==> config.mk <==
export PLATFORM = asap7
export DESIGN_NAME = knight_rider_ctrl
export DESIGN_NICKNAME = d
export VERILOG_FILES = /design/src/rtl/knight_rider_ctrl.sv
export SDC_FILE = /design/constraint.sdc
export NUM_CORES = 1
export LEC_CHECK = 0
export ABC_AREA = 1
export BUFFER_PORTS_ARGS = -buffer_cell BUFx4_ASAP7_75t_R
export CORE_UTILIZATION = 45
export CORNER = TC
export CTS_CLUSTER_DIAMETER = 30
export DETAILED_ROUTE_END_ITERATION = 7
export PLACE_DENSITY = 0.71
export SLEW_MARGIN = 20
export SYNTH_ARGS = -nofsm -noshare
export SYNTH_HDL_FRONTEND = slang
export SYNTH_SLANG_ARGS = --single-unit
==> constraint.sdc <==
# times in ps, capacitances in fF
create_clock -name clk -period 340 [get_ports clk]
set_input_delay 51 -clock clk [delete_from_list [all_inputs] [get_ports clk]]
set_output_delay 51 -clock clk [all_outputs]
set_load 2 [all_outputs]
==> src/rtl/knight_rider_ctrl.sv <==
// knight_rider_ctrl: 8-LED "Knight Rider" scanner with two debounced push buttons.
//
// Parameters:
//   DEB_CNT  - cycles a synchronized button level must hold before it is accepted (>= 2)
//   BASE_DIV - step period in cycles at rate index 0 (>= 16, fits in 24 bits)
//
// Ports:
//   clk             in   single clock, rising edge
//   rst             in   asynchronous active-low reset
//   rate_ctrl       in   raw rate button (asynchronous, bouncy)
//   brightness_ctrl in   raw brightness button (asynchronous, bouncy)
//   leds[7:0]       out  registered LED drive, bit n = LED n
//   pos[2:0]        out  scanner head position
//   dir             out  scan direction, 0 = up, 1 = down
//   rate_idx[1:0]   out  rate setting; step period = BASE_DIV >> rate_idx
//   bright_lvl[2:0] out  head brightness; duty = (bright_lvl + 1) / 8
//
// Optional feature: define KR_CTRL_TRAIL_EN to add a dim trailing LED at the previous
// head position. Without it only the head is shown.
module knight_rider_ctrl #(
    parameter int unsigned DEB_CNT  = 1000,
    parameter int unsigned BASE_DIV = 250000
) (
    input  logic       clk,
    input  logic       rst,
    input  logic       rate_ctrl,
    input  logic       brightness_ctrl,
    output logic [7:0] leds,
    output logic [2:0] pos,
    output logic       dir,
    output logic [1:0] rate_idx,
    output logic [2:0] bright_lvl
);

    localparam int unsigned DebW = $clog2(DEB_CNT);
    localparam logic [DebW-1:0] DebMax = DebW'(DEB_CNT - 1);
    localparam logic [23:0] BaseDiv = 24'(BASE_DIV);

    typedef enum logic {StUp, StDown} dir_e;

    // Button vectors: bit 0 = rate, bit 1 = brightness.
    logic [1:0]            sync0_q, sync1_q;
    logic [1:0]            stable_q, stable_d;
    logic [1:0][DebW-1:0]  deb_cnt_q, deb_cnt_d;
    logic [1:0]            press;

    logic [23:0] presc_q, presc_d;
    logic [23:0] period_m1;
    logic        step;

    logic [2:0]  pwm_q, pwm_d;
    logic [1:0]  rate_idx_q, rate_idx_d;
    logic [2:0]  bright_lvl_q, bright_lvl_d;
    logic [2:0]  pos_q, pos_d;
    dir_e        dir_q, dir_d;
    logic [7:0]  leds_q, leds_d;

    // Debounce: count while the synced level differs from the accepted one; a rising
    // acceptance is the press pulse, emitted in the same cycle stable updates.
    always_comb begin
        stable_d  = stable_q;
        deb_cnt_d = '0;
        press     = '0;
        for (int i = 0; i < 2; i++) begin
            if (sync1_q[i] != stable_q[i]) begin
                if (deb_cnt_q[i] == DebMax) begin
                    stable_d[i] = sync1_q[i];
                    press[i]    = sync1_q[i];
                end else begin
                    deb_cnt_d[i] = deb_cnt_q[i] + 1'b1;
                end
            end
        end
    end

    // Step uses the period of the rate in force before any press in this cycle.
    assign period_m1 = (BaseDiv >> rate_idx_q) - 24'd1;
    assign step      = (presc_q == period_m1);

    always_comb begin
        presc_d = presc_q + 24'd1;
        if (press[0] || step) begin
            presc_d = '0;
        end
    end

    always_comb begin
        rate_idx_d   = rate_idx_q;
        bright_lvl_d = bright_lvl_q;
        if (press[0]) begin
            rate_idx_d = rate_idx_q + 2'd1;
        end
        if (press[1]) begin
            bright_lvl_d = bright_lvl_q + 3'd1;
        end
    end

    assign pwm_d = pwm_q + 3'd1;

    // Scan FSM: direction is the state, position bounces between 0 and 7.
    always_comb begin
        dir_d = dir_q;
        pos_d = pos_q;
        if (step) begin
            unique case (dir_q)
                StUp: begin
                    if (pos_q == 3'd7) begin
                        dir_d = StDown;
                        pos_d = 3'd6;
                    end else begin
                        pos_d = pos_q + 3'd1;
                    end
                end
                StDown: begin
                    if (pos_q == 3'd0) begin
                        dir_d = StUp;
                        pos_d = 3'd1;
                    end else begin
                        pos_d = pos_q - 3'd1;
                    end
                end
            endcase
        end
    end

`ifdef KR_CTRL_TRAIL_EN
    logic [2:0] prev_pos_q, prev_pos_d;

    assign prev_pos_d = step ? pos_q : prev_pos_q;

    always_ff @(posedge clk or negedge rst) begin
        if (!rst) begin
            prev_pos_q <= '0;
        end else begin
            prev_pos_q <= prev_pos_d;
        end
    end

    // Trail is lit only in PWM slot 0 (1/8 duty) and never on top of the head.
    always_comb begin
        leds_d = '0;
        if (pwm_q <= bright_lvl_q) begin
            leds_d = 8'd1 << pos_q;
        end
        if ((pwm_q == 3'd0) && (prev_pos_q != pos_q)) begin
            leds_d = leds_d | (8'd1 << prev_pos_q);
        end
    end
`else
    always_comb begin
        leds_d = '0;
        if (pwm_q <= bright_lvl_q) begin
            leds_d = 8'd1 << pos_q;
        end
    end
`endif

    always_ff @(posedge clk or negedge rst) begin
        if (!rst) begin
            sync0_q      <= '0;
            sync1_q      <= '0;
            stable_q     <= '0;
            deb_cnt_q    <= '0;
            presc_q      <= '0;
            pwm_q        <= '0;
            rate_idx_q   <= '0;
            bright_lvl_q <= 3'd7;
            pos_q        <= '0;
            dir_q        <= StUp;
            leds_q       <= '0;
        end else begin
            sync0_q      <= {brightness_ctrl, rate_ctrl};
            sync1_q      <= sync0_q;
            stable_q     <= stable_d;
            deb_cnt_q    <= deb_cnt_d;
            presc_q      <= presc_d;
            pwm_q        <= pwm_d;
            rate_idx_q   <= rate_idx_d;
            bright_lvl_q <= bright_lvl_d;
            pos_q        <= pos_d;
            dir_q        <= dir_d;
            leds_q       <= leds_d;
        end
    end

    assign leds       = leds_q;
    assign pos        = pos_q;
    assign dir        = (dir_q == StDown);
    assign rate_idx   = rate_idx_q;
    assign bright_lvl = bright_lvl_q;

endmodule

==> asap7_excerpts/config.mk <==
# From asap7/config.mk (excerpt)
# The design's config.mk overrides what is set with ?=.
export DONT_USE_CELLS          = *x1p*_ASAP7* *xp*_ASAP7*
export DONT_USE_CELLS          += SDF* ICG*
export IO_PLACER_H             ?= M4
export IO_PLACER_V             ?= M5
export MIN_ROUTING_LAYER       ?= M2
export MIN_CLK_ROUTING_LAYER   ?= M4
export MAX_ROUTING_LAYER       ?= M7
==> asap7_excerpts/tech.lef <==
# From asap7/lef/asap7_tech_1x_201209.lef (excerpt)
LAYER M2
  TYPE ROUTING ;
  DIRECTION HORIZONTAL ;
  WIDTH 0.018 ;
  PITCH 0.045 0.036 ;
END M2
LAYER M3
  TYPE ROUTING ;
  DIRECTION VERTICAL ;
  PITCH 0.036 ;
  WIDTH 0.018 ;
END M3
LAYER M4
  TYPE ROUTING ;
  DIRECTION HORIZONTAL ;
  PITCH 0.048 ;
  WIDTH 0.024 ;
END M4
LAYER M5
  TYPE ROUTING ;
  DIRECTION VERTICAL ;
  PITCH 0.048 ;
  WIDTH 0.024 ;
END M5
LAYER M6
  TYPE ROUTING ;
  DIRECTION HORIZONTAL ;
  PITCH 0.064 ;
  WIDTH 0.032 ;
END M6
LAYER M7
  TYPE ROUTING ;
  DIRECTION VERTICAL ;
  PITCH 0.064 ;
  WIDTH 0.032 ;
  TYPE ROUTING ;
  DIRECTION VERTICAL ;
END M7
# From asap7/lef/asap7sc7p5t_28_R_1x_220121a.lef (excerpt)
SITE asap7sc7p5t
  CLASS CORE ;
  SIZE 0.054 BY 0.270 ;
END asap7sc7p5t
==> asap7_excerpts/setRC.tcl <==
# From asap7/setRC.tcl (excerpt)
# Resistance in kohm and capacitance in fF, per um of wire. Final timing uses extracted values instead.
set_layer_rc -layer M2 -resistance 4.62311E-02 -capacitance 1.84542E-01
set_layer_rc -layer M3 -resistance 3.63251E-02 -capacitance 1.53955E-01
set_layer_rc -layer M4 -resistance 2.03083E-02 -capacitance 1.89434E-01
set_layer_rc -layer M5 -resistance 1.93005E-02 -capacitance 1.71593E-01
set_layer_rc -layer M6 -resistance 1.18619E-02 -capacitance 1.76146E-01
set_layer_rc -layer M7 -resistance 1.25311E-02 -capacitance 1.47030E-01
set_wire_rc -signal -resistance 3.23151E-02 -capacitance 1.73323E-01
set_wire_rc -clock -resistance 5.13971E-02 -capacitance 1.44549E-01
==> asap7_excerpts/cells.lib <==
/* An excerpt, not the whole library; the values are those that the flow read. It holds, for a
   selection of cell families, the type with the most total area after synthesis of the first run.
   Some cells of the worst setup path after synthesis of the first run are included. Some of that
   path's arcs have their delay table, with only the index points near the path's slews and loads.
   Of an arc's conditions, only those that set its delay on the path are kept. The other tables are
   samples, cut to their first index points. All files have the units and conditions of the first.
   Everything else is left out. */
/* asap7/lib/NLDM/asap7sc7p5t_OA_RVT_TT_nldm_211120.lib.gz */
library (asap7sc7p5t_OA_RVT_TT_nldm_211120) {
  delay_model : table_lookup;
  capacitive_load_unit (1,ff);
  leakage_power_unit : "1pW";
  time_unit : "1ps";
  voltage_unit : "1V";
  input_threshold_pct_fall : 50;
  input_threshold_pct_rise : 50;
  nom_temperature : 25;
  nom_voltage : 0.7;
  output_threshold_pct_fall : 50;
  output_threshold_pct_rise : 50;
  slew_lower_threshold_pct_fall : 10;
  slew_lower_threshold_pct_rise : 10;
  slew_upper_threshold_pct_fall : 90;
  slew_upper_threshold_pct_rise : 90;
  operating_conditions (PVT_0P7V_25C) {
    process : 1;
    temperature : 25;
    voltage : 0.7;
  }
  lu_table_template (delay_template_7x7_x1) {
    variable_1 : input_net_transition;
    variable_2 : total_output_net_capacitance;
  }
  cell (OAI21x1_ASAP7_75t_R) {
    area : 0.11664;
    pin (Y) {
      direction : output;
      function : "(!A1 * !A2) + (!B)";
      timing () {
        related_pin : "B";
        timing_sense : negative_unate;
        timing_type : combinational;
        when : "(!A1 * A2)";
        cell_fall (delay_template_7x7_x1) {
          index_1 ("20, 40");
          index_2 ("0.72, 1.44");
          values ( \
            "12.418, 15.0063", \
            "15.9785, 19.4435" \
          );
        }
      }
    }
    pin (A1) {
      direction : input;
      capacitance : 1.1124;
      rise_capacitance : 1.1124;
      fall_capacitance : 1.09705;
    }
    pin (A2) {
      direction : input;
      capacitance : 0.952497;
      rise_capacitance : 0.952497;
      fall_capacitance : 0.952422;
    }
    pin (B) {
      direction : input;
      capacitance : 1.25069;
      rise_capacitance : 1.24855;
      fall_capacitance : 1.25069;
    }
  }
}
/* asap7/lib/NLDM/asap7sc7p5t_SEQ_RVT_TT_nldm_220123.lib */
library (asap7sc7p5t_SEQ_RVT_TT_nldm_220123) {
  lu_table_template (delay_template_7x7) {
    variable_1 : input_net_transition;
    variable_2 : total_output_net_capacitance;
  }
  power_lut_template (passive_power_template_7x1) {
    variable_1 : input_transition_time;
  }
  cell (DFFASRHQNx1_ASAP7_75t_R) {
    area : 0.37908;
    leakage_power () {
      value : 288.555;
    }
    pin (QN) {
      direction : output;
      function : "IQN";
      timing () {
        related_pin : "CLK";
        timing_sense : non_unate;
        timing_type : rising_edge;
        cell_fall (delay_template_7x7) {
          index_1 ("5, 10");
          index_2 ("2.88, 5.76, 11.52");
          values ( \
            "67.2161, 80.6453, 102.26", \
            "68.9454, 82.3745, 103.994" \
          );
        }
      }
    }
    pin (CLK) {
      direction : input;
      capacitance : 0.462899;
      rise_capacitance : 0.462899;
      fall_capacitance : 0.461096;
      internal_power () {
        when : "(!D * !RESETN * !SETN * !QN)";
        rise_power (passive_power_template_7x1) {
          index_1 ("5, 10, 20");
          values ( \
            "0.267014, 0.264108, 0.259228" \
          );
        }
      }
    }
    pin (D) {
      direction : input;
      capacitance : 0.561679;
      rise_capacitance : 0.561679;
      fall_capacitance : 0.558755;
    }
    pin (RESETN) {
      direction : input;
      capacitance : 0.73979;
      rise_capacitance : 0.73979;
      fall_capacitance : 0.737324;
    }
    pin (SETN) {
      direction : input;
      capacitance : 1.07945;
      rise_capacitance : 1.07724;
      fall_capacitance : 1.07945;
    }
    ff (IQN,IQNN) {
      clear : "!SETN";
      clocked_on : "CLK";
      next_state : "!D";
      preset : "!RESETN";
    }
  }
}
/* asap7/lib/NLDM/asap7sc7p5t_SIMPLE_RVT_TT_nldm_211120.lib.gz */
library (asap7sc7p5t_SIMPLE_RVT_TT_nldm_211120) {
  lu_table_template (delay_template_7x7_x1) {
    variable_1 : input_net_transition;
    variable_2 : total_output_net_capacitance;
  }
  cell (NAND2x1_ASAP7_75t_R) {
    area : 0.08748;
    leakage_power () {
      value : 91.2355;
    }
    pin (Y) {
      direction : output;
      function : "(!A) + (!B)";
      timing () {
        related_pin : "B";
        timing_sense : negative_unate;
        timing_type : combinational;
        cell_rise (delay_template_7x7_x1) {
          index_1 ("5, 10, 20");
          index_2 ("2.88, 5.76, 11.52");
          values ( \
            "17.3441, 28.825, 51.5979", \
            "19.0423, 30.5922, 53.3917", \
            "22.6515, 34.1504, 57.0868" \
          );
        }
      }
    }
    pin (A) {
      direction : input;
      capacitance : 0.990183;
      rise_capacitance : 0.990183;
      fall_capacitance : 0.953971;
    }
    pin (B) {
      direction : input;
      capacitance : 0.990331;
      rise_capacitance : 0.988843;
      fall_capacitance : 0.990331;
    }
  }
  cell (NOR2x1_ASAP7_75t_R) {
    area : 0.08748;
    leakage_power () {
      value : 82.0628;
    }
    pin (Y) {
      direction : output;
      function : "(!A * !B)";
      timing () {
        related_pin : "A";
        timing_sense : negative_unate;
        timing_type : combinational;
        cell_fall (delay_template_7x7_x1) {
          index_1 ("20, 40");
          index_2 ("0.72, 1.44, 2.88");
          values ( \
            "13.661, 16.4268, 21.2972", \
            "18.1092, 21.9899, 28.065" \
          );
        }
      }
    }
    pin (A) {
      direction : input;
      capacitance : 1.00136;
      rise_capacitance : 0.963743;
      fall_capacitance : 1.00136;
    }
    pin (B) {
      direction : input;
      capacitance : 1.01718;
      rise_capacitance : 1.01718;
      fall_capacitance : 1.01471;
    }
  }
}
# Yosys cells after proc, flatten, opt, wreduce, memory -nomap -nowiden
# Cells that the tools add are included.
totals:
  reg_bits: 70
  input_bits: 4
  word_cells: 52
op_classes:
  addsub: 9
  order_cmp: 1
  eq_ne: 6
  shift: 2
  mux: 16
  bitwise_logic: 1
  n_reduce_logical: 4
ops:
  columns: ["op", "count"]
  rows:
  - ["two-way mux 10 bit", 4]
  - ["adder 24 x 1 -> 24 bit (second input constant)", 1]
  - ["== test 24 bit", 1]
  - ["two-way mux 24 bit", 1]
  - [">> shifter 18 x 2 -> 24 bit (first input constant)", 1]
  - ["subtractor 24 x 1 -> 24 bit (second input constant)", 1]
  - ["adder 10 x 1 -> 10 bit (second input constant)", 2]
  - ["== test 10 bit (second input constant)", 2]
  - ["adder 3 x 1 -> 3 bit (second input constant)", 3]
  - ["two-way mux 8 bit", 1]
  - ["left shift 1 x 3 -> 8 bit (first input constant)", 1]
  - ["two-way mux 1 bit", 6]
  - ["two-way mux 3 bit", 2]
  - ["case mux 3 bit (2 select lines)", 1]
  - ["AND reduction 2 bit", 2]
  - ["== test 3 bit (second input constant)", 1]
  - ["<= comparator 3 bit", 1]
  - ["zero test 3 bit", 1]
  - ["subtractor 3 x 1 -> 3 bit (second input constant)", 1]
  - ["adder 2 x 1 -> 2 bit (second input constant)", 1]
  - ["inequality test 1 bit", 2]
  - ["case mux 1 bit (2 select lines)", 1]
  - ["logical OR 1 bit", 1]
  - ["NOT 1 bit", 1]

# Depth between registers and ports, before layout
# Gate-level depths: netlist of the first run.
depth:
  ltp_word: 5
  mapped_depth: 11
  mapped_depth_nobuf: 10

# Worst setup path before layout of the first run
# OpenSTA, ideal clock, no wires.
synth_timing:
  path_type: "reg-to-reg"
  startpoint: "register rate_idx_q[1], in the netlist rate_idx[1]"
  endpoint: "register presc_q[22]"
  arrival_ps: 290.8
  t_required_ps: 316.6
  setup_slack_ps: 25.7
  stages_incl_launch_ff: 10
  path_buffers: 2
  period_less_slack_ps: 314.3
  cell_sequence: "DFFASRHQNx1 -> BUFx4f -> NAND2x2 -> OAI21x1 -> NAND2x1 -> NOR2x1 -> NAND2x1 -> OAI21x1 -> BUFx6f -> AOI21x1"
synth_via:
  elab_chain_cells: 5
synth_rtl:
  columns: ["element", "line", "source"]
  rows:
  - ["start: declaration", "52", "logic [1:0] rate_idx_q, rate_idx_d;"]
  - ["start signal: assignment", "178", "rate_idx_q <= rate_idx_d;"]
  - [">> shifter 18 x 2 -> 24 bit", "77", "assign period_m1 = (BaseDiv >> rate_idx_q) - 24'd1;"]
  - ["subtractor 24 x 1 -> 24 bit", "77", null]
  - ["== test 24 bit", "78", "assign step = (presc_q == period_m1);"]
  - ["logical OR 1 bit", "82", "if (press[0] || step) begin"]
  - ["two-way mux 24 bit", "82", null]
  - ["via presc_d[22]", "47", "logic [23:0] presc_q, presc_d;"]
  - ["end signal: assignment", "176", "presc_q <= presc_d;"]
  - ["end: declaration", "47", null]
# The timed path passes the listed nets, and every way through them passes these cells.
# A chain may end at the register's enable or synchronous reset.

# Final worst setup path of the first run
layout_timing:
  startpoint: "register rate_idx_q[1], in the netlist rate_idx[1]"
  endpoint: "register presc_q[5]"
# The elaborated chain is that of the path after synthesis.

# The excerpt's cells in the synthesized netlist of the first run
synth_cells_by_type:
  columns: ["cell_type", "count", "total_area_um2"]
  rows:
  - ["DFFASRHQNx1", 70, 26.536]
  - ["NOR2x1", 78, 6.823]
  - ["NAND2x1", 70, 6.124]
  - ["OAI21x1", 22, 2.566]
  - ["types not in the excerpt (24)", 242, 23.561]
  - ["all cells", 482, 65.610]

# Worst setup path after synthesis of the first run, arc by arc
# OpenSTA, ideal clock, no wires.
synth_launch:
  path_type: "reg-to-reg"
  launch_clock_arrival_ps: 0.0
synth_path_arcs:
  columns: ["cell_type", "pins", "edges", "input_transition_ps", "fanout", "load_fF", "cell_delay_ps"]
  rows:
  - ["DFFASRHQNx1", "CLK to QN", "rise to fall", 0.0, 4, 5.20, 76.3]
  - ["BUFx4f", "A to Y", "fall to fall", 52.9, 10, 10.30, 39.3]
  - ["NAND2x2", "B to Y", "fall to rise", 22.9, 5, 4.78, 21.8]
  - ["OAI21x1", "B to Y", "rise to fall", 28.8, 1, 0.99, 15.1]
  - ["NAND2x1", "B to Y", "fall to rise", 16.4, 3, 2.90, 21.4]
  - ["NOR2x1", "A to Y", "rise to fall", 32.5, 1, 0.95, 17.6]
  - ["NAND2x1", "A to Y", "fall to rise", 17.4, 4, 3.87, 27.6]
  - ["OAI21x1", "A2 to Y", "rise to fall", 41.3, 4, 4.41, 26.9]
  - ["BUFx6f", "A to Y", "fall to fall", 36.5, 10, 10.26, 31.6]
  - ["AOI21x1", "B to Y", "fall to rise", 17.0, 1, 0.56, 13.2]
synth_capture:
  arrival_ps: 290.8
  t_required_ps: 316.6
  setup_slack_ps: 25.7

==> results.md, run 1 <==
- The layout filler cell count is 735.
- The static leakage is 0.05926 uW.
- The standard cell core area is between 100 and 150 um^2.
- The class of the tightest hold or removal check is in -> reg.
- Setup repair after global routing left no endpoint under its margin.
- The number of max-slew violations in the final report came to 0.
- The cell row count is 44.
- The maximum number of pins on one net before global-route repair is 44.
- For this run, the number of Yosys warnings is 1.
- The worst reg-to-reg setup slack is between 6 and 7 ps.
- The required time of the critical path is just under 400 ps.
- The post-detailed-route count of antenna-violating nets is 0.
- The summed area of non-filler cells in the final layout is ~75 um^2.
- The first detailed-routing pass took 3 iterations.
- The total CTS buffers is 9.
- The TritonCTS clock tree is built.
- The tightest hold path in the finished design has a slack of roughly 8.6 ps.
- The clock-pin slew on the worst setup and hold paths is 25 ps.
- The nature of the critical path startpoint is a flop.
- The worst setup path is captured at a flop.
- The estimated wirelength of the detail-placed design is 831.9 um.
- The count of buffers inserted at the top-level ports is 20.
- The die covers 198.1 um^2.
- Across the run, the number of max-cap violations was 0.
- The number of clock sinks is 70.
- The upper clock frequency limit is 2997 MHz.
- Setup violations remaining at the end of the flow were counted as 0.
- The cell count after synthesis came out at 482.
- The number of global-route vias before repair is 4017.
- Of the available clock period, the critical path in the final layout requires 0.9813.
- The mapped netlist covers 65.61 um^2.
- The most common flop cell mapped by yosys is DFFASRHQNx1_ASAP7_75t_R.
- The summed negative setup slack over all endpoints is 0 ps.
- The critical path is of the reg -> reg type.
- At the pin with the least slew margin, the transition time is around 110 ps.
- The effective utilization at floorplan is 0.4586.
- The root cell of the clock tree is BUFx4_ASAP7_75t_R.
- From left edge to right edge, the die measures 14.07 um.
- The startpoint identified for the worst register-to-register timing path is rate_idx[1].
- The endpoint of the worst register-to-register path is presc_q[5].
- The number of resized instances in the post-cts repair step is 0.
- Of the cells placed in the final design, the portion with a size suffix greater than 1 is 0.2047.
- From synthesis to final layout, the design area changed by 14.58%.
- The clock insertion delay at the later pin of the skew report is 64 ps.
- The overall via count from detail_route is 4077.
- The overall power consumption is 321.0 uW.
- For this run the aggregate overflow at the end of global routing stands at 0.
- The number of antenna diodes in the final layout is 0.
- In this run the number of H-tree levels came out at 3.
- The global-route usage over all layers is 0.07074.
- The number of cells traversed by the worst register-to-register path is 9.
- Measured on the finished design, the core utilization comes to 0.5255.
- In this run the worst setup path terminates at presc_q[5].
- The wire length of the first global-routing pass is 1.807 mm.
- Counting distinct cell types in the post-synthesis netlist gives 28.
- The arrival time at the worst endpoint is 378 ps.
- The share of synthesized flip-flops with an asynchronous set or reset is 1.000.
- The headroom to the max-slew limit is 0.6634.
- The count of boundary I/O pins is 21.
- The run finished with clean final reports.
- The final number of hold-violating endpoints is 0.
- The power per standard cell area is 4270 mW/mm^2.
- The fraction of the yosys area taken by sequential cells is 0.4044.
- Counting along the longest clock path gives a buffer depth of 2.
- The routed design has roughly 1.1 mm of wire.
- The die extent in y is around 14 um.
- Routability-driven placement finished with a final weighted congestion of between 0.5 and 0.6.
- Tracing the worst setup path back leads to its startpoint at rate_idx[1].
- Leaving out fill and tap cells, the most frequent cells in the layout are 78 x NOR2x1_ASAP7_75t_R, 73 x INVx1_ASAP7_75t_R, 70 x NAND2x1_ASAP7_75t_R, 70 x DFFASRHQNx1_ASAP7_75t_R, 70 x TIEHIx1_ASAP7_75t_R.
- In the final design database the tool counted 590 nets.
- The placed instances occupy a cell area of 73.21 um^2.
- IR analysis of the VDD net gives a maximum drop of 1.584 mV.
- Along the worst path, the maximum fanout reaches 22.
- Counting I/O delays and the setup requirement, the final critical path takes between 300 and 400 ps.
- The ratio of routed vias to standard cells is 6.004.
- Between clock sinks in the finished design, the worst skew comes to 4.420 ps.
- The library cell used most frequently in the layout, excluding fill and tap cells, is NOR2x1_ASAP7_75t_R.
- The average cell area after synthesis is 0.1361 um^2.
- After the first detailed-routing iteration, the DRC count stood at 90.
- The number of design rule violations left after detail routing is 0.
- After detailed routing, the average wire length per cell comes to 1.546 um.
- The flip-flop and latch count after synthesis is 70.
## power breakdown
part / total, uW / switching, uW / internal [uW]
Combinational: 18.6 / 14.2 / 4.29
Sequential: 147 / 1.88 / 145
Clock: 155 / 95.3 / 60.0
## per-layer routing
| layer | GRT usage | share of wire | wire length (um) |
|---|---|---|---|
| M7 | 0 | 0 | 0 |
| M6 | 0 | 0 | 0 |
| M5 | 0.01690 | 0.012 | 13 |
| M4 | 0.02044 | 0.066 | 69 |
| M3 | 0.1480 | 0.52 | 546 |
| M2 | 0.1586 | 0.40 | 419 |
## what timing repair did
action / in CTS / in global routing
endpoints found under the hold margin: 2 / 1
setup buffers: 0 / 0
hold buffers: 2 / 1
## cells in the mapped netlist, types with 2 or more instances
| cell type | instances | area share |
|---|---|---|
| XNOR2x2_ASAP7_75t_R | 7 | 0.017 |
| NOR3x1_ASAP7_75t_R | 8 | 0.020 |
| AOI21x1_ASAP7_75t_R | 9 | 0.016 |
| INVx2_ASAP7_75t_R | 2 | 0.0018 |
| INVx1_ASAP7_75t_R | 73 | 0.049 |
| XOR2x2_ASAP7_75t_R | 32 | 0.078 |
| BUFx2_ASAP7_75t_R | 6 | 0.0067 |
| OR3x1_ASAP7_75t_R | 8 | 0.011 |
| NAND2x1_ASAP7_75t_R | 70 | 0.093 |
| NOR2x2_ASAP7_75t_R | 3 | 0.0067 |
| DFFASRHQNx1_ASAP7_75t_R | 70 | 0.40 |
| OR4x1_ASAP7_75t_R | 8 | 0.012 |
| BUFx6f_ASAP7_75t_R | 4 | 0.0089 |
| OAI21x1_ASAP7_75t_R | 22 | 0.039 |
| OA21x2_ASAP7_75t_R | 3 | 0.0047 |
| NAND3x1_ASAP7_75t_R | 14 | 0.034 |
| AO21x1_ASAP7_75t_R | 10 | 0.013 |
| AND3x1_ASAP7_75t_R | 21 | 0.028 |
| AND4x1_ASAP7_75t_R | 7 | 0.011 |
| AND2x2_ASAP7_75t_R | 16 | 0.021 |
| OR2x2_ASAP7_75t_R | 3 | 0.0040 |
| NOR2x1_ASAP7_75t_R | 78 | 0.10 |
| NAND2x2_ASAP7_75t_R | 2 | 0.0044 |
| OA22x2_ASAP7_75t_R | 2 | 0.0044 |
## per-stage QoR
step	worst slack, ps	std cells
final	6.347	679
after global routing	1.685	679
after CTS	14.21	678
after detailed placement	12.99	660
after global placement	13.98	660
after floorplan	25.75	551
## state kept, by name, indices dropped and copies added, names as in the netlist, 3 cells and up
name        flops
deb_cnt_q      20
presc_q        24
leds            8
pos             3
bright_lvl      3
pwm_q           3
## area by class of cell
| cell class | count | area (um^2) | share of cell area |
|---|---|---|---|
| Clock buffer | 10 | 0.9914 | 0.01319 |
| Timing Repair Buffer | 35 | 3.368 | 0.04480 |
| Sequential cell | 70 | 26.54 | 0.3530 |
| Clock inverter | 6 | 0.7582 | 0.01009 |
| Multi-Input combinational cell | 325 | 34.58 | 0.4600 |
| Tap cell | 88 | 2.566 | 0.03413 |
| Tie cell | 70 | 3.062 | 0.04073 |
| Inverter | 75 | 3.310 | 0.04403 |
## worst min path at each step
stage               slack, ps             to            start  depth (start not counted)
finish                      9     sync0_q[1]  brightness_ctrl                          2
global route                3     sync0_q[1]  brightness_ctrl                          2
CTS                         2        leds[0]              rst                          1
detailed placement         47     sync1_q[0]       sync0_q[0]                          1
global placement           47     sync1_q[1]       sync0_q[1]                          1
floorplan                  24  bright_lvl[0]              rst                          0
## cell families after synthesis
group	Yosys count	share of synthesized area
flops	70	0.4044
buf+inv	86	0.06778
other cells	1	0.0006667
xor+xnor	39	0.09533
compound gates	48	0.08222
simple gates	238	0.3496
## worst max-delay path, stage by stage (launching register included)
cell and delay, ps:
DFFASRHQNx1_ASAP7_75t_R 82, BUFx3_ASAP7_75t_R 37, XOR2x2_ASAP7_75t_R 44, NAND2x1_ASAP7_75t_R 12, NAND2x1_ASAP7_75t_R 23, NOR2x1_ASAP7_75t_R 19
NAND2x1_ASAP7_75t_R 19, OAI21x1_ASAP7_75t_R 13, BUFx6f_ASAP7_75t_R 28, NOR2x1_ASAP7_75t_R 19
Note: power is estimated with default switching activity, not from simulation.
==> run 2, diff against run 1 <==
--- a/config.mk
+++ b/config.mk
@@ -11,7 +11,7 @@
 export CORNER = TC
 export CTS_CLUSTER_DIAMETER = 30
 export DETAILED_ROUTE_END_ITERATION = 7
-export PLACE_DENSITY = 0.71
+export PLACE_DENSITY = 0.74
 export SLEW_MARGIN = 20
 export SYNTH_ARGS = -nofsm -noshare
 export SYNTH_HDL_FRONTEND = slang
==> constraint.sdc (replaced) <==
# times in ps, capacitances in fF
create_clock -name clk -period 275 [get_ports clk]
set_input_delay 41.25 -clock clk [delete_from_list [all_inputs] [get_ports clk]]
set_output_delay 41.25 -clock clk [all_outputs]
set_load 2 [all_outputs]
==> results.md, run 2 (synthesis results as in run 1) <==
- The flow ran to the end, but the final reports show violations.
- The checks that failed: negative setup slack.
- The wire length of the first global-routing pass is 1.940 mm (+7.4%).
- The static leakage came to 0.07778 uW (+31%).
- The class of the tightest hold or removal check is in -> async.
- The summed negative setup slack over all endpoints is -218.2 ps (-218.2 ps).
- The count of buffers inserted at the top-level ports is 20 (unchanged).
- The clock-pin slew on the worst setup and hold paths is 25 ps (about the same).
- The total CTS buffers is 9 (unchanged).
- The number of global-route vias before repair is 4333 (+7.9%).
- The register name with the most flops is presc_q.
- The count of boundary I/O pins is 21 (unchanged).
- The final critical delay including setup and external delays was 286.7 ps (-46.99 ps).
- The longest individual stage delay on the worst path is 64 ps (-18 ps).
- The share of the cycle needed by the critical path after routing is 1.042 (+0.06109).
- The die extent in y is 14.07 um (unchanged).
- The highest metal layer with signal wires is M5.
- The worst voltage drop across the vdd grid is 2.394 mV (+51%).
- The overall via count from detail_route was 4429 (+8.6%).
- The count of max-cap constraint violations is 0 (unchanged).
- The global-route usage over all layers was 0.07572 (+0.004983).
- The global-route congestion overflow total is 0 (unchanged).
- The upper clock frequency limit came to 3488 MHz (+16%).
- The clock insertion delay at the later pin of the skew report was 65 ps (about the same).
- The effective utilization at floorplan is 0.4586 (unchanged).
- The area of the die came to 198.1 um^2 (unchanged).
- Setup repair after global routing could not meet its margin everywhere.
- The smallest hold slack came to 7.181 ps (-1.396 ps).
- The M2 wire length was 431 um (+2.9%).
- The ratio of routed vias to standard cells came to 5.851 (-2.6%).
- The overall power consumption was 420.7 uW (+31%).
- The nature of the critical path startpoint is a flop.
- The number of flip-flops in the largest register is 24 (unchanged).
- The critical-path maximum fanout was 8 (-64%).
- The H-tree depth reported by CTS is 3 (unchanged).
- The number of max-slew violations in the final report came to 0 (unchanged).
- The final antenna diode count is 0 (unchanged).
- The non-filler instance count after layout is 757 (+11%).
- The least setup slack across all paths after layout came to -11.67 ps (-18.01 ps).
- The average wire per standard cell is 1.501 um (-3.0%).
- The M4 layer wire length in the routed design is 74 um (+7.2%).
- The final setup skew is 4.764 ps (+0.3444 ps).
- The violation count after the first detailed-routing iteration came to 78 (-13%).
- The final weighted congestion in routability-driven placement was 0.5588 (+0.59%).
- Leaving out fill and tap cells, the most frequent cells in the layout are 78 x BUFx3_ASAP7_75t_R, 77 x NOR2x1_ASAP7_75t_R, 71 x INVx1_ASAP7_75t_R.
- The arrival time at the worst endpoint is 333 ps (-45 ps).
- The maximum number of pins on one net before global-route repair is 41 (-6.8%).
- The worst-case clock buffer depth is 2 (unchanged).
- The floorplan die width is 14.07 um (unchanged).
- The final count of negative-setup-slack endpoints is 26 (+26).
- The estimated wirelength of the detail-placed design is 898.4 um (+8.0%).
- The post-detailed-route count of antenna-violating nets is 0 (unchanged).
- The number of clock sinks came to 70 (unchanged).
- Clock tree synthesis selected as its root buffer the cell BUFx4_ASAP7_75t_R.
- The final number of hold-violating endpoints is 0 (unchanged).
- The number of design rule violations left after detail routing is 0 (unchanged).
- The library cell used most frequently in the layout, excluding fill and tap cells, is BUFx3_ASAP7_75t_R.
- By startpoint and endpoint, the worst setup path is classified as reg -> reg.
- The proportion of layout cells with a drive suffix above 1 is 0.3079 (+0.1032).
- The length of the first detailed-routing pass in iterations is 2 (-1).
- The number of nets at the end of the flow was 668 (+13%).
- TritonCTS built the clock tree.
- The worst setup path is captured at a flop.
- The number of cells traversed by the worst register-to-register path came to 10 (+1).
- The number of cells after detailed placement is 727 (+10%).
- In this run the critical register-to-register path is launched from rate_idx[1].
- The standard cell core area came to 143.1 um^2 (unchanged).
- The headroom to the max-slew limit came to 0.6827 (+0.01933).
- The cell row count was 44 (unchanged).
- The worst reg-to-reg setup slack was -12 ps (-18 ps).
- The summed area of non-filler cells in the final layout is 83.16 um^2 (+11%).
- The area growth from synthesis to layout is 26.76%.
- The total M3 wirelength after detailed routing came to 613 um (+12%).
- The required time of the critical path is 322 ps (-63 ps).
- Walking the worst path, the cells encountered are BUFx6f, INVx6, NAND2x2, XOR2x2, NAND2x1, NOR2x1, NAND2x2, BUFx3, NOR2x2, XOR2x2.
- The routed wire length is 1.136 mm (+8.2%).
- The power per standard cell area came to 5059 mW/mm^2 (+18%).
- The slew of the pin with the lowest slew margin is 101.5 ps (-6.186 ps).
- The placement-stage cell area is 79.62 um^2 (+8.8%).
- The endpoint of the worst register-to-register path is pos[0].
- The worst-path cell with the longest stage delay is DFFASRHQNx1_ASAP7_75t_R.
[run 2: changes by cell type in the layout (fill, tap and decap cells not counted), moves of 2 or more]
cell	delta
BUFx3_ASAP7_75t_R	+67
NAND2x1_ASAP7_75t_R	-4
INVx1_ASAP7_75t_R	-2
NAND2x2_ASAP7_75t_R	+4
BUFx6f_ASAP7_75t_R	+9
[run 2: timing repair]
action | in CTS | in global routing
endpoints found under the setup margin | 28 | 29
hold endpoints to repair | 38 | 0
gates resized for setup | 8 | 3
setup buffers | 4 | 4
pin swaps | 9 | 3
hold buffers | 5 | 0
gates cloned | 0 | 1
[run 2: worst max-delay path by stage]
stage                start           to  slack (ps)
6_report       rate_idx[1]       pos[0]         -12
4_1_cts        rate_idx[1]       pos[0]          -9
3_5_place_dp   rate_idx[1]       pos[2]         -11
5_1_grt        rate_idx[0]  presc_q[22]         -20
3_3_place_gp   rate_idx[1]       pos[0]          -8
2_1_floorplan  rate_idx[1]  presc_q[22]         -33
[run 2: metrics by stage]
step                setup slack, ps  utilization
finish                       -11.67       0.5813
global route                 -20.11       0.5813
CTS                          -8.912       0.5778
detailed placement           -11.18       0.5566
global placement             -8.325       0.5566
floorplan                    -32.60            -
[run 2: worst max-delay path: cells and delay by family (launching register included)]
family / cells / cell delay, ps
xor+xnor: 2 / 60
simple gates: 5 / 73
buf+inv: 3 / 67
flops: 1 / 64
[run 2: layer usage]
layer	vias to the layer above	GRT usage
M1	1789	-
M2	2467	0.1612
M3	155	0.1653
M4	18	0.02165
M5	0	0.01880
M6	0	0
M7	-	0
[run 2: area by class of cell]
type / count / area (um^2)
timing repair buffer: 113 / 10.69
inverter: 75 / 3.397
sequential: 70 / 26.54
tap: 88 / 2.566
fill: 740 / 59.89
clock inverter: 5 / 0.6853
tie: 70 / 3.062
multi-input combinational: 325 / 34.93
clock buffer: 11 / 1.298
[run 2: power breakdown]
group	internal [uW]	switching, uW	total (uW)	leakage, uW
clock	96.4	118	214	0.00220
sequential	180	2.12	182	0.0105
combinational	6.80	18.3	25.2	0.0651
total	283	138	421	0.0778
==> run 3, diff against run 2 <==
--- a/config.mk
+++ b/config.mk
@@ -7,11 +7,14 @@
 export LEC_CHECK = 0
 export ABC_AREA = 1
 export BUFFER_PORTS_ARGS = -buffer_cell BUFx4_ASAP7_75t_R
+export CELL_PAD_IN_SITES_DETAIL_PLACEMENT = 0
+export CELL_PAD_IN_SITES_GLOBAL_PLACEMENT = 1
 export CORE_UTILIZATION = 45
 export CORNER = TC
 export CTS_CLUSTER_DIAMETER = 30
 export DETAILED_ROUTE_END_ITERATION = 7
-export PLACE_DENSITY = 0.74
+export PLACE_DENSITY = 0.86
+export SKIP_LAST_GASP = 1
 export SLEW_MARGIN = 20
 export SYNTH_ARGS = -nofsm -noshare
 export SYNTH_HDL_FRONTEND = slang
==> results.md, run 3 (synthesis results as in run 1) <==
- The share of the cycle needed by the critical path after routing is 1.055 (+0.01270).
- The slew of the pin with the lowest slew margin is 140.5 ps (+39.00 ps).
- The H-tree depth reported by CTS came to 3 (unchanged).
- The proportion of layout cells with a drive suffix above 1 was 0.3154 (+0.007474).
- The number of global-route vias before repair is 4361 (+0.65%).
- Relative to the synthesized area, the layout overhead comes to 27.13%.
- The area of the die is 198.1 um^2 (unchanged).
- The worst-case clock buffer depth is 2 (unchanged).
- The clock insertion delay at the later pin of the skew report is 65 ps (about the same).
- The count of buffers inserted at the top-level ports is 20 (unchanged).
- The nature of the critical path endpoint is a flop.
- The class of the tightest hold or removal check is in -> async.
- The critical-path maximum fanout is 8 (unchanged).
- The number of flip-flops in the largest register came to 24 (unchanged).
- The clock-pin slew on the worst setup and hold paths was 25 ps (about the same).
- The final number of hold-violating endpoints is 0 (unchanged).
- The length of the first detailed-routing pass in iterations is 2 (unchanged).
- The wire length of the first global-routing pass is 1.952 mm (+0.62%).
- The ratio of routed vias to standard cells is 5.886 (+0.61%).
- The non-filler instance count after layout came to 757 (unchanged).
- The worst-path cell with the longest stage delay is DFFASRHQNx1_ASAP7_75t_R.
- The commonest non-fill, non-tap cell in the layout is BUFx3_ASAP7_75t_R.
- The final weighted congestion in routability-driven placement is 0.5579 (-0.16%).
- The final setup skew is 5.387 ps (+0.6227 ps).
- The longest individual stage delay on the worst path came to 68 ps (+4 ps).
- The violation count after the first detailed-routing iteration is 72 (-7.7%).
- The path type of the worst setup path is reg -> reg.
- The cell row count is 44 (unchanged).
- The count of max-cap constraint violations is 0 (unchanged).
- The smallest hold slack is 1.416 ps (-5.765 ps).
- The final antenna diode count is 0 (unchanged).
- The signal on the critical path passes through BUFx6f, XOR2x2, NAND2x1, NAND2x1, NOR2x1, NAND2x2, OAI21x1, BUFx6f, NOR2x1.
- The TritonCTS clock tree is built.
- The die extent in y is 14.07 um (unchanged).
- The register name with the most flops is presc_q.
- The arrival time at the worst endpoint came to 337 ps (+4 ps).
- The final critical delay including setup and external delays is 290.2 ps (+3.494 ps).
- The critical path's top delay family is simple AND/OR/NAND/NOR gates.
- The number of cells after detailed placement came to 727 (unchanged).
- The required time of the critical path is 322 ps (about the same).
- The headroom to the max-slew limit was 0.5609 (-0.1219).
- The number of design rule violations left after detail routing was 0 (unchanged).
- The estimated wirelength of the detail-placed design was 910.6 um (+1.4%).
- The effective utilization at floorplan is 0.4586 (unchanged).
- The number of max-slew violations in the final report is 0 (unchanged).
- The nature of the critical path startpoint is a flop.
- The power per standard cell area is 4808 mW/mm^2 (-5.0%).
- The global-route usage over all layers was 0.07666 (+0.0009331).
- The global-route congestion overflow total came to 0 (unchanged).
- The number of nets at the end of the flow is 668 (unchanged).
- In the layout the commonest cells are 73 x BUFx3_ASAP7_75t_R, 71 x NOR2x1_ASAP7_75t_R, 70 x INVx1_ASAP7_75t_R, 70 x DFFASRHQNx1_ASAP7_75t_R, 70 x TIEHIx1_ASAP7_75t_R.
- The sum of buffers and inverters on the critical path is 2 (-1).
- The overall via count from detail_route came to 4456 (+0.61%).
- The least setup slack across all paths after layout is -15.16 ps (-3.494 ps).
- The post-detailed-route count of antenna-violating nets is 0 (unchanged).
- The highest metal layer with signal wires is M5.
- The run finished, with violations left.
- The total CTS buffers is 9 (unchanged).
- The floorplan die width is 14.07 um (unchanged).
- The number of clock sinks came to 70 (unchanged).
- The static leakage was 0.07871 uW (+1.2%).
- The final reports fail on negative setup slack.
- The number of cells traversed by the worst register-to-register path came to 9 (-1).
- The layout filler cell count is 738 (-0.27%).
- The total M3 wirelength after detailed routing is 617 um (+0.65%).
- The final count of negative-setup-slack endpoints is 28 (+7.7%).
- The average wire per standard cell was 1.515 um (+0.97%).
- The startpoint of the worst-slack reg-to-reg timing path is rate_idx[0].
- The standard cell core area is 143.1 um^2 (unchanged).
- Setup repair after global routing could not meet its margin everywhere.
- The maximum number of pins on one net before global-route repair is 49 (+20%).
- The logic depth of the worst setup path including buffers was 9 (-1).
- The worst voltage drop across the vdd grid is 1.953 mV (-18%).
- In this run the clock root is driven by a BUFx4_ASAP7_75t_R.
- The routed wire length is 1.147 mm (+0.97%).
- The count of boundary I/O pins came to 21 (unchanged).
- The M4 layer wire length in the routed design is 84 um (+14%).
- The worst setup path startpoint is rate_idx[0].
- The upper clock frequency limit is 3446 MHz (-1.2%).
- The M2 wire length was 423 um (-1.9%).
[run 3: path summary, 6_finish.rpt]
check / to / slack [ps]
worst min register to register: sync1_q[0] / 46
worst max register to register: presc_q[3] / -15
min in group clk: sync0_q[1] / 15
max in group asynchronous: presc_q[1] / 194
worst max-delay path: presc_q[3] / -15
worst min-delay path: leds[0] / 1
[run 3: metal layers]
layer,up-vias,track usage
M1,1789,-
M2,2490,0.1642
M3,158,0.1667
M4,19,0.02165
M5,0,0.01901
M6,0,0
M7,-,0
[run 3: repair_timing]
action | CTS | global route
pin swaps | 14 | 8
setup buffers | 5 | 4
hold buffers | 5 | 0
gates cloned | 1 | 0
gates resized for setup | 11 | 5
endpoints found under the hold margin | 18 | 0
setup endpoints to repair | 28 | 30
[run 3: worst register-to-register path: stages (launching register included)]
cell and delay [ps]:
DFFASRHQNx1_ASAP7_75t_R 68, BUFx6f_ASAP7_75t_R 30, XOR2x2_ASAP7_75t_R 40, NAND2x1_ASAP7_75t_R 12, NAND2x1_ASAP7_75t_R 17, NOR2x1_ASAP7_75t_R 20
NAND2x2_ASAP7_75t_R 19, OAI21x1_ASAP7_75t_R 22, BUFx6f_ASAP7_75t_R 33, NOR2x1_ASAP7_75t_R 14
[run 3: area by class of cell]
type	instances	area (um^2)	area share
clock buffers	10	0.9914	0.01189
flip-flops and latches	70	26.54	0.3181
inverters	75	3.383	0.04055
multi-input cells	325	35.17	0.4216
tie cells	70	3.062	0.03671
clock inverters	6	0.7582	0.009089
well taps	88	2.566	0.03076
repair buffers	113	10.95	0.1313
[run 3: per-stage QoR]
step / TNS (ps) / cell area [um^2] / setup slack (ps) / total power, uW / util
2_1_floorplan: -621.3 / 68.89 / -32.60 / 201.4 / -
3_3_place_gp: -242.9 / 79.91 / -14.09 / 210.3 / 0.5586
3_5_place_dp: -354.7 / 79.91 / -20.09 / 210.6 / 0.5586
4_1_cts: -271.7 / 82.84 / -12.78 / 403.2 / 0.5791
5_1_grt: -566.3 / 83.41 / -24.71 / 416.7 / 0.5831
6_report: -334.8 / 83.41 / -15.16 / 401.0 / 0.5831
[run 3: report_power, final]
group	leakage, uW	total (uW)	internal (uW)	switching, uW
registers	0.0105	182	179	2.22
logic	0.0664	24.4	6.35	18.0
clock network	0.00180	195	74.3	121
